[src/rtl/zwait_svc.sv]
// Z80 wait-state service: resynchronises wait requests, raises a level request to the AVR,
// and issues a glitch-free wait_end release pulse on command, on timeout, or on guard retry.
module zwait_svc #(
    parameter int unsigned END_LEN = 4,
    parameter logic [15:0] TMO     = 16'd50000
) (
    input  logic       fclk,
    input  logic       rst_n,
    input  logic [6:0] waits,
    input  logic       rd_stb,
    input  logic       wr_stb,
    input  logic [7:0] wr_data,
    output logic [7:0] status,
    output logic       wait_end,
    output logic       wait_int,
    output logic       tmo_err
);

    // state | meaning
    // IDLE  | no wait request outstanding, watching wsync
    // PEND  | request latched, wait_int high, timeout counter running
    // REL   | wait_end high for END_LEN cycles
    // GUARD | wait_end low, waiting for the flags to clear (retry after 8 cycles)
    typedef enum logic [1:0] {
        IDLE  = 2'd0,
        PEND  = 2'd1,
        REL   = 2'd2,
        GUARD = 2'd3
    } state_t;

    localparam logic [3:0]  END_LAST   = 4'(END_LEN - 1);
    localparam logic [3:0]  GUARD_LAST = 4'd7;
    localparam logic [15:0] TMO_LAST   = TMO - 16'd1;

    state_t      state;
    logic [6:0]  sync1;
    logic [6:0]  wsync;
    logic [6:0]  reason;
    logic [15:0] tmo_cnt;
    logic [3:0]  end_cnt;
    logic        rel_cmd;
    logic        clr_cmd;

    assign rel_cmd = wr_stb && wr_data[0];
    assign clr_cmd = wr_stb && wr_data[1];
    assign status  = {wait_int, reason};

    // Status reads are side-effect free; upper command bits are reserved.
    logic unused_inputs;
    assign unused_inputs = ^{rd_stb, wr_data[7:2]};

    always_ff @(posedge fclk or negedge rst_n) begin
        if (!rst_n) begin
            state    <= IDLE;
            sync1    <= '0;
            wsync    <= '0;
            reason   <= '0;
            tmo_cnt  <= '0;
            end_cnt  <= '0;
            wait_end <= 1'b0;
            wait_int <= 1'b0;
            tmo_err  <= 1'b0;
        end else begin
            sync1 <= waits;
            wsync <= sync1;

            // A timeout set later in this block overrides the clear.
            if (clr_cmd)
                tmo_err <= 1'b0;

            case (state)
                IDLE: begin
                    if (wsync != 7'd0) begin
                        reason   <= wsync;
                        tmo_cnt  <= '0;
                        wait_int <= 1'b1;
                        state    <= PEND;
                    end
                end
                PEND: begin
                    reason <= reason | wsync;
                    if (rel_cmd) begin
                        wait_int <= 1'b0;
                        wait_end <= 1'b1;
                        end_cnt  <= '0;
                        state    <= REL;
                    end else if (tmo_cnt == TMO_LAST) begin
                        tmo_err  <= 1'b1;
                        wait_int <= 1'b0;
                        wait_end <= 1'b1;
                        end_cnt  <= '0;
                        state    <= REL;
                    end else begin
                        tmo_cnt <= tmo_cnt + 16'd1;
                    end
                end
                REL: begin
                    if (end_cnt == END_LAST) begin
                        wait_end <= 1'b0;
                        end_cnt  <= '0;
                        state    <= GUARD;
                    end else begin
                        end_cnt <= end_cnt + 4'd1;
                    end
                end
                GUARD: begin
                    if (wsync == 7'd0) begin
                        end_cnt <= '0;
                        state   <= IDLE;
                    end else if (end_cnt == GUARD_LAST) begin
                        wait_end <= 1'b1;
                        end_cnt  <= '0;
                        state    <= REL;
                    end else begin
                        end_cnt <= end_cnt + 4'd1;
                    end
                end
                default: begin
                    wait_end <= 1'b0;
                    wait_int <= 1'b0;
                    state    <= IDLE;
                end
            endcase
        end
    end

endmodule

[config.mk]
export PLATFORM = asap7
export DESIGN_NAME = zwait_svc
export DESIGN_NICKNAME = d
export VERILOG_FILES = /design/src/rtl/zwait_svc.sv
export SDC_FILE = /design/constraint.sdc
export NUM_CORES = 1
export LEC_CHECK = 0
export BUFFER_PORTS_ARGS = -buffer_cell BUFx4_ASAP7_75t_R
export CORE_ASPECT_RATIO = 1.25
export CORE_UTILIZATION = 55
export CORNER = TC
export DETAILED_ROUTE_END_ITERATION = 10
export PLACE_DENSITY_LB_ADDON = 0.08
export SYNTH_ARGS = -nofsm -noshare
export SYNTH_HDL_FRONTEND = slang
export SYNTH_SLANG_ARGS = --single-unit
[constraint.sdc]
# times in ps, capacitances in fF
create_clock -name fclk -period 390 [get_ports fclk]
set_input_delay 78 -clock fclk [delete_from_list [all_inputs] [get_ports fclk]]
set_output_delay 78 -clock fclk [all_outputs]
set_load 5 [all_outputs]
======== Word level (Yosys, flattened, before mapping) ========
Cells that the tools add are included.
W data, S select, Z words.
cells by class
  add/subtract/negate cells ............... 2
  equality and inequality tests ........... 14
  multiplexer cells ....................... 33
  bitwise operators ....................... 1
  reduce and logical (&&, ||, !) cells .... 13
operators with widths
  cell                     count
  $mux W16                 3
  $pmux W16 S2             1
  $mux W4                  5
  $add A16 B1 Y16 const B  1
  $eq A16 B16 Y1 const B   1
  $pmux W7 S2              1
  $mux W1                  12
  $mux W2                  6
  $ne A2 B2 Y1 const B     6
  $pmux W4 S3              1
  $pmux W2 S4              1
  $reduce_and A4 Y1        2
  $logic_not A7 Y1         1
  $mux W7                  1
  $or A7 B7 Y7             1
  $reduce_bool A7 Y1       1
  $ne A3 B3 Y1 const B     2
  $reduce_and A5 Y1        1
  $add A4 B1 Y4 const B    1
  $eq A2 B2 Y1 const B     2
  $eq A4 B2 Y1 const B     1
  $eq A4 B3 Y1 const B     1
  $reduce_and A2 Y1        2
  $pmux W1 S3              1
  other kinds (7)          8
storage, ports and cells
  register bits ........................... 46
  input port bits ......................... 19
  output and inout port bits .............. 11
  word-level logic and storage cells ...... 72

======== Longest topological paths before layout ========
Gate-level depths: netlist (run 1).
  depth in word-level cells ............... 5
  mapped depth ............................ 8
  depth with buffers taken out ............ 5

======== Least setup slack after synthesis (run 1) ========
No wires, ideal clock.
  path type ............................... register to register
  start point ............................. reg tmo_cnt[0]
  end point ............................... reg tmo_cnt[7]
  setup time .............................. 28.0 ps
  arrival time ............................ 314.7 ps
  data required time ...................... 362.0 ps
  path slack .............................. 47.4 ps
  cell stages (with the launch flop) ...... 9
  buffers on the path ..................... 3
  clock period less this slack ............ 342.6 ps
  cells stage by stage .................... DFFASRHQNx1 > OR4x1 > BUFx6f > OR5x1 > OA21x2 > BUFx3 > BUFx3 > OA21x2 > OAI21x1
between the ends
  cells in the longest elaborated chain, start to end .. 4
  elaborated cells between the ends (all ways) .. 7
  those cells by class .................... add/sub: 1; eq/ne: 2; mux: 3; reduce/logical: 1
RTL lines
  what                    RTL line  RTL
  from (decl)             39        logic [15:0] tmo_cnt;
  from (signal assigned)  94        tmo_cnt <= tmo_cnt + 16'd1;
  $add A16 B1 Y16         94
  $mux W16                87        end else if (tmo_cnt == TMO_LAST) begin
  $mux W16                82        if (rel_cmd) begin
  $pmux W16 S2            71        case (state)
Several ways; a longest one is shown, not always the timed one. The select of a mux whose other input is x is not followed.
A chain may end at the register's enable or synchronous reset.

======== Final worst setup path (run 1) ========
Ends and elaborated chain as after synthesis.

==> PnR_summary.wiki, run 1 <==
{| class="wikitable"
! Metric !! Value
|-
| Leading cell types by total area after synthesis || DFFASRHQNx1 53%, INVx1 4.6%, OAI21x1 4.6%
|-
| Area after DPL || 38.4 µm²
|-
| WP data required || around 430 ps
|-
| Final weighted congestion in routability-driven placement || approximately 0.56
|-
| Fin crit period || 346 ps
|-
| Vias after detailed routing || about 2100
|-
| Via count of the first global-routing pass || ~2100
|-
| Number of antenna repair diodes || 0
|-
| Sort of element at the start of the critical path || flop
|-
| Width of the chip || a little under 9 µm
|-
| First-pass DRT Iterations || 3
|-
| Hold Crit Endpoint || sync1[5]
|-
| Cell area power density || about 12000 mW/mm²
|-
| Layout cell share with drive strength beyond 1 || 0.204
|-
| Most frequent cell on the critical path || OA21x2
|-
| Clock slew at reported path FFs || ~45 ps
|-
| Post-synthesis area per instance || ~0.15 µm²
|-
| Cells after DPL || about 340
|-
| Reg2Reg Launch Point || tmo_cnt[0]
|-
| Clock buffer count from CTS || 5
|-
| Placeable core region || between 50 and 60 µm²
|-
| Run status || complete, no violations
|-
| Effective utilization at floorplan || 0.573
|-
| Maximum clock frequency || about 2.9 GHz
|-
| Power share of the clock group || 0.164
|-
| Worst min-delay path class || input pin to flop
|-
| Die Area || about 96 µm²
|-
| Average wire length per cell after detail routing || 1.46 µm
|-
| WL M4 || roughly 30 µm
|-
| Final critical-path setup slack || 44.0 ps
|-
| Post-route M2 wirelength || approximately 170 µm
|-
| Synth Cell Area || 33.2 µm²
|-
| RR Endpoint || tmo_cnt[7]
|-
| WL final || around 500 µm
|-
| Count of warnings emitted by yosys || 1
|-
| Setup repair after global routing missed its margin || no
|-
| Clock tree from TritonCTS || done
|-
| Seq pwr share || 0.389
|-
| PostCTS Resize Cnt || 0
|-
| Clock latency of the later-clocked register in the worst-skew pair || between 50 and 60 ps
|-
| Total global-route track usage || 0.0717
|-
| Clock Tree Root || BUFx2
|-
| Multi-input logic area || between 10 and 15 µm²
|-
| Total global routing overflow || 0
|-
| Post-Place Worst Slack || between 50 and 60 ps
|-
| Final Cell Area || approximately 40 µm²
|-
| Depth of the worst hold-timing path || 1
|-
| Non-filler instance count after layout || 347
|-
| Startpoint of the tightest hold check path || waits[5]
|-
| Via/cell ratio || between 6 and 7
|-
| Type of destination of the critical path || flop
|-
| Slew at the pin closest to its max-slew limit || 125 ps
|-
| Cell with the largest stage delay on the worst path || DFFASRHQNx1
|-
| Count of hold buffers inserted by post-cts repair || 0
|-
| Portion of the clock cycle consumed by the worst path in the final layout || 0.887
|-
| Proportion of register bits with asynchronous set or reset after synthesis || 1.00
|-
| Clk sinks || between 40 and 50
|-
| Height of the chip || 10.7 µm
|-
| Depth of the worst register-to-register path || 5
|-
| Worst IR drop on VDD || about 2.4 mV
|-
| Count of final hold-check violations || 0
|-
| Proportion of netlist area held by the largest area contributor || 0.526
|-
| Remaining antenna violation count after routing || 0
|-
| FP Rows || 31
|-
| Max incr delay on CP || roughly 83 ps
|-
| Total M3 wirelength after detailed routing || around 280 µm
|-
| Start point of the critical path || tmo_cnt[0]
|-
| Area used by sequential logic in the layout || 17.4 µm²
|-
| Part of the Yosys area used for sequential elements || 0.526
|-
| Post-Syn Instances || between 200 and 250
|-
| Remaining routing DRC violations || 0
|-
| Area growth from synthesis to final layout || 18.0%
|-
| Largest net degree at the start of global routing || 47
|-
| Max_cap viols || 0
|-
| Setup violators final || 0
|-
| Crit-path max FO || 19
|-
| Switching part of the total || 0.418
|-
| Detailed Place HPWL || 365 µm
|-
| Cell-by-cell listing of the critical path || OR4x1 -> OR5x1 -> OA21x2 -> OA21x2 -> OAI21x1
|-
| Register-to-Register Setup Slack || about 44 ps
|-
| Static leakage || between 20 and 30 nW
|-
| Switching power of the nets || 0.190 mW
|-
| Total negative slack for setup checks || 0 ps
|-
| First DRT Iteration DRCs || 30
|-
| Wire length of the first global-routing pass || 880 µm
|-
| Flip-flop and latch count after synthesis || 46
|-
| Crit path kind || flop to flop
|-
| Count of fill cells added during filler insertion || approximately 300
|-
| Cell taking the most area after synthesis || DFFASRHQNx1
|-
| Number of levels the H-tree was split into || 2
|-
| Data arrival time of the worst path || 383 ps
|-
| Count of unique library cells instantiated by Yosys || 31
|-
| Number of nets in the layout || 303
|-
| Power share of the combinational group || 0.447
|-
| Maximum root-to-sink buffer count || 2
|-
| Number of port buffers || 22
|-
| Max-slew violations || 0
|-
| Power Internal || around 0.27 mW
|-
| Largest clock skew in the final design || slightly above 6 ps
|-
| Number of buffers added for setup after CTS || 0
|-
| Worst rel slew slack || 0.610
|-
| Leading register cell type out of synthesis || DFFASRHQNx1
|-
| Number of placed I/O pins || 30
|-
| Final Core Density || 0.676
|}
[layout by cell type, fill, tap and decap left out]
cell          n
OAI22x1       7
OR4x1         6
BUFx10        1
OR3x1        12
OA33x2        1
AOI21x1       5
AO221x2       2
TIEHIx1      46
AO21x1       14
OA22x2        2
AO22x2        1
OA21x2        7
AND5x1        1
AOI22x1       1
BUFx3         4
INVx1        35
INVx5         1
DFFASRHQNx1  46
OR5x1         3
INVx4         1
AOI211x1      1
AND2x4        1
AO22x1        1
NOR2x1       12
AO221x1       4
AND2x2        5
NAND2x1       6
BUFx2         5
BUFx4        22
AND4x1        2
AND3x1       12
OAI21x1      13
OR2x2         5
[per-layer routing]
layer | up-vias | share of wire | track usage
M7 | - | 0 | 0
M6 | 0 | 0 | 0
M5 | 0 | 0.041 | 0.0299
M4 | 20 | 0.059 | 0.0198
M3 | 87 | 0.55 | 0.160
M2 | 1207 | 0.34 | 0.140
M1 | 830 | - | -
[flip-flops by register name, indices dropped and copies added (netlist names)]
signal and flops:
wait_int 1, tmo_cnt 16, state 2, end_cnt 4, sync1 7, tmo_err 1, wait_end 1, wsync 7
reason 7
[worst max-delay path, delay by kind of cell, from the launching register on]
| family | cells | cell delay [ps] |
|---|---|---|
| flip-flops | 1 | 83 |
| AO/OA/AOI/OAI | 3 | 103 |
| AND/OR/NAND/NOR | 2 | 137 |
[kinds of logic (layout without fill, tap and decap cells)]
kind of cell    after synthesis  in the layout  share of synthesized area
compound gates               59             59                      0.211
buf+inv                      47             69                     0.0814
flops                        46             46                      0.526
other cells                   1             46                    0.00132
simple gates                 65             65                      0.180
[worst max path at each step]
stage / end / slack (ps) / cells after the start
after global routing: tmo_cnt[7] / 34 / 5
after floorplan: tmo_cnt[7] / 47 / 8
after CTS: tmo_cnt[7] / 45 / 5
after global placement: tmo_cnt[7] / 51 / 5
after detailed placement: tmo_cnt[7] / 52 / 5
final: tmo_cnt[7] / 44 / 5
[cells in the mapped netlist (3+ instances only)]
library cell	n
AND2x2	5
AND3x1	12
AO21x1	14
AO221x1	4
AOI21x1	5
BUFx2	8
DFFASRHQNx1	46
INVx1	35
NAND2x1	6
NOR2x1	12
OA21x2	7
OAI21x1	13
OAI22x1	7
OR2x2	5
OR3x1	12
OR4x1	6
OR5x1	3
[layout make-up]
cell class / count / share of cell area
clock inverters: 2 / 0.00485
tie cells: 46 / 0.0514
clock buffers: 6 / 0.0145
inverters: 35 / 0.0391
flip-flops and latches: 46 / 0.446
multi-input cells: 124 / 0.332
well taps: 62 / 0.0462
repair buffers: 26 / 0.0663
[per-stage QoR]
stage	hold WS, ps	power, mW
final	20.0	0.456
after global routing	16.0	0.471
after CTS	19.3	0.458
after detailed placement	46.9	0.385
after global placement	46.8	0.384
after floorplan	46.6	0.348
[power by group through the flow]
stage          sequential, mW  clock, mW  combinational (mW)
3_5_place_dp            0.182          0               0.204
2_1_floorplan           0.177          0               0.171
3_3_place_gp            0.182          0               0.202
4_1_cts                 0.178     0.0760               0.204
6_report                0.177     0.0749               0.204
5_1_grt                 0.180     0.0793               0.213
Power figures use the tool's default switching activity.
==> inputs of run 2 (changes only) <==
- BUFFER_PORTS_ARGS: -buffer_cell BUFx4_ASAP7_75t_R -> -buffer_cell BUFx2_ASAP7_75t_R
==> run 2 against run 1 <==
- final cell count unchanged
- sequential power about the same
- largest power group unchanged
- first-iteration DRC count rose by 130%
- non-clock buffer count is the same
- worst hold slack got worse by 7.8 ps
- maximum frequency grew 0.21%
==> PnR_summary.wiki, run 2 (synthesis results as in run 1) <==
{| class="wikitable"
! Metric !! Value
|-
| Register with the highest flop count || tmo_cnt
|-
| WL final || between 500 and 600 µm
|-
| Wire length of the first global-routing pass || about 860 µm
|-
| Sort of element at the start of the critical path || flop
|-
| Clock Tree Root || BUFx2
|-
| Maximum root-to-sink buffer count || 2
|-
| Most frequent cell on the critical path || OA21x2
|-
| Detailed Place HPWL || 371 µm
|-
| Run status || complete, no violations
|-
| Height of the chip || 10.7 µm
|-
| RR Endpoint || tmo_cnt[7]
|-
| Cell-by-cell listing of the critical path || OR4x1 -> OR5x1 -> OA21x2 -> OA21x2 -> OAI21x1
|-
| Startpoint of the tightest hold check path || waits[6]
|-
| Maximum clock frequency || about 2.9 GHz
|-
| Layout cell share with drive strength beyond 1 || 0.204
|-
| Width of the chip || around 8.9 µm
|-
| Via/cell ratio || 6.17
|-
| Final weighted congestion in routability-driven placement || roughly 0.54
|-
| Max_cap viols || 0
|-
| Remaining antenna violation count after routing || 0
|-
| Fin crit period || 345 ps
|-
| Clock tree from TritonCTS || done
|-
| Max incr delay on CP || ~83 ps
|-
| Number of buffers added for setup after CTS || 0
|-
| First DRT Iteration DRCs || slightly below 70
|-
| FP Rows || 31
|-
| Number of nets in the layout || a little over 300
|-
| Post-route M2 wirelength || 173 µm
|-
| Flip-flop count of the largest register, all copies and words added || 16
|-
| Depth of the worst register-to-register path || 5
|-
| Vias after detailed routing || 2140
|-
| Die Area || approximately 96 µm²
|-
| Number of placed I/O pins || 30
|-
| Number of port buffers || 22
|-
| Clock slew at reported path FFs || 44 ps
|-
| Slew at the pin closest to its max-slew limit || around 200 ps
|-
| Clock latency of the later-clocked register in the worst-skew pair || around 57 ps
|-
| Commonest non-fill, non-tap cells in the layout || 46 x DFFASRHQNx1, 46 x TIEHIx1, 35 x INVx1
|-
| Average wire length per cell after detail routing || 1.46 µm
|-
| Clk sinks || between 40 and 50
|-
| Total global routing overflow || 0
|-
| Setup repair after global routing missed its margin || no
|-
| Setup violators final || 0
|-
| Total global-route track usage || 0.0713
|-
| Cell with the largest stage delay on the worst path || DFFASRHQNx1
|-
| Crit path kind || flop to flop
|-
| Max-slew violations || 0
|-
| Placeable core region || 57.9 µm²
|-
| Count of hold buffers inserted by post-cts repair || 0
|-
| Largest net degree at the start of global routing || 47
|-
| Worst IR drop on VDD || about 2.3 mV
|-
| Hold Crit Endpoint || sync1[6]
|-
| Effective utilization at floorplan || 0.573
|-
| Type of destination of the critical path || flop
|-
| Depth of the worst hold-timing path || 1
|-
| Reg2Reg Launch Point || tmo_cnt[0]
|-
| PostCTS Resize Cnt || 0
|-
| Worst rel slew slack || 0.379
|-
| Static leakage || about 24 nW
|-
| Largest clock skew in the final design || 5.64 ps
|-
| Register-to-Register Setup Slack || approximately 45 ps
|-
| Crit-path max FO || 19
|-
| Overall power after layout || around 0.44 mW
|-
| Number of antenna repair diodes || 0
|-
| Cell area power density || around 12000 mW/mm²
|-
| WL M4 || between 30 and 40 µm
|-
| Data arrival time of the worst path || approximately 380 ps
|-
| Count of final hold-check violations || 0
|-
| WP data required || ~430 ps
|-
| Portion of the clock cycle consumed by the worst path in the final layout || 0.885
|-
| Total negative slack for setup checks || 0 ps
|-
| Area growth from synthesis to final layout || 16.1%
|-
| Number of levels the H-tree was split into || 2
|-
| Clock buffer count from CTS || 5
|-
| Total M3 wirelength after detailed routing || 275 µm
|-
| Via count of the first global-routing pass || about 2000
|-
| Worst min-delay path class || input pin to flop
|-
| First-pass DRT Iterations || 4
|-
| Remaining routing DRC violations || 0
|}
==> run 2: cell types whose count changed in the layout (fill, tap and decap cells not counted) <==
cell / before / now
BUFx4: 22 / 0
BUFx2: 5 / 27
==> run 2: area by class of cell <==
cell class                 instances  area (µm²)
clock buffer                       6       0.569
clock inverter                     2       0.190
fill                             337        19.4
inverter                          35        1.53
multi-input combinational        124        13.0
sequential                        46        17.4
tap                               62        1.81
tie                               46        2.01
timing repair buffer              26        1.95
==> run 2: worst max path at each step <==
| stage | from | to | depth (start not counted) |
|---|---|---|---|
| after floorplan | tmo_cnt[0] | tmo_cnt[7] | 8 |
| after global placement | tmo_cnt[0] | tmo_cnt[7] | 5 |
| after detailed placement | tmo_cnt[0] | tmo_cnt[7] | 5 |
| after CTS | tmo_cnt[0] | tmo_cnt[7] | 5 |
| after global routing | tmo_cnt[0] | tmo_cnt[7] | 5 |
| final | tmo_cnt[0] | tmo_cnt[7] | 5 |
==> run 2: where the power goes <==
part           total, mW  switching (mW)  internal, mW
clock             0.0745          0.0476        0.0269
sequential         0.178          0.0273         0.150
combinational      0.193           0.115        0.0778
==> run 2: metrics by stage <==
step | instances | hold WS (ps) | area, µm² | setup WS (ps) | utilization
global route | 347 | 6.57 | 38.5 | 33.1 | 0.665
finish | 347 | 12.2 | 38.5 | 44.7 | 0.665
global placement | 339 | 46.8 | 37.7 | 51.3 | 0.652
CTS | 347 | 11.5 | 38.5 | 45.7 | 0.665
floorplan | 263 | 46.6 | 35.1 | 47.4 | -
detailed placement | 339 | 46.9 | 37.7 | 49.3 | 0.652
==> run 2: routing by layer <==
layer  global-route usage  vias to the layer above  share of wire
M1                      -                      830              -
M2                  0.137                     1183           0.34
M3                  0.162                      103           0.54
M4                 0.0193                       24          0.069
M5                 0.0285                        0          0.045
M6                      0                        0              0
M7                      0                        -              0
==> run 2: worst max-delay path, delay by kind of cell, from the launching register on <==
kind / cells / cell delay (ps)
and+or+nand+nor: 2 / 136
AOI/OAI and AO/OA: 3 / 103
DFF: 1 / 83
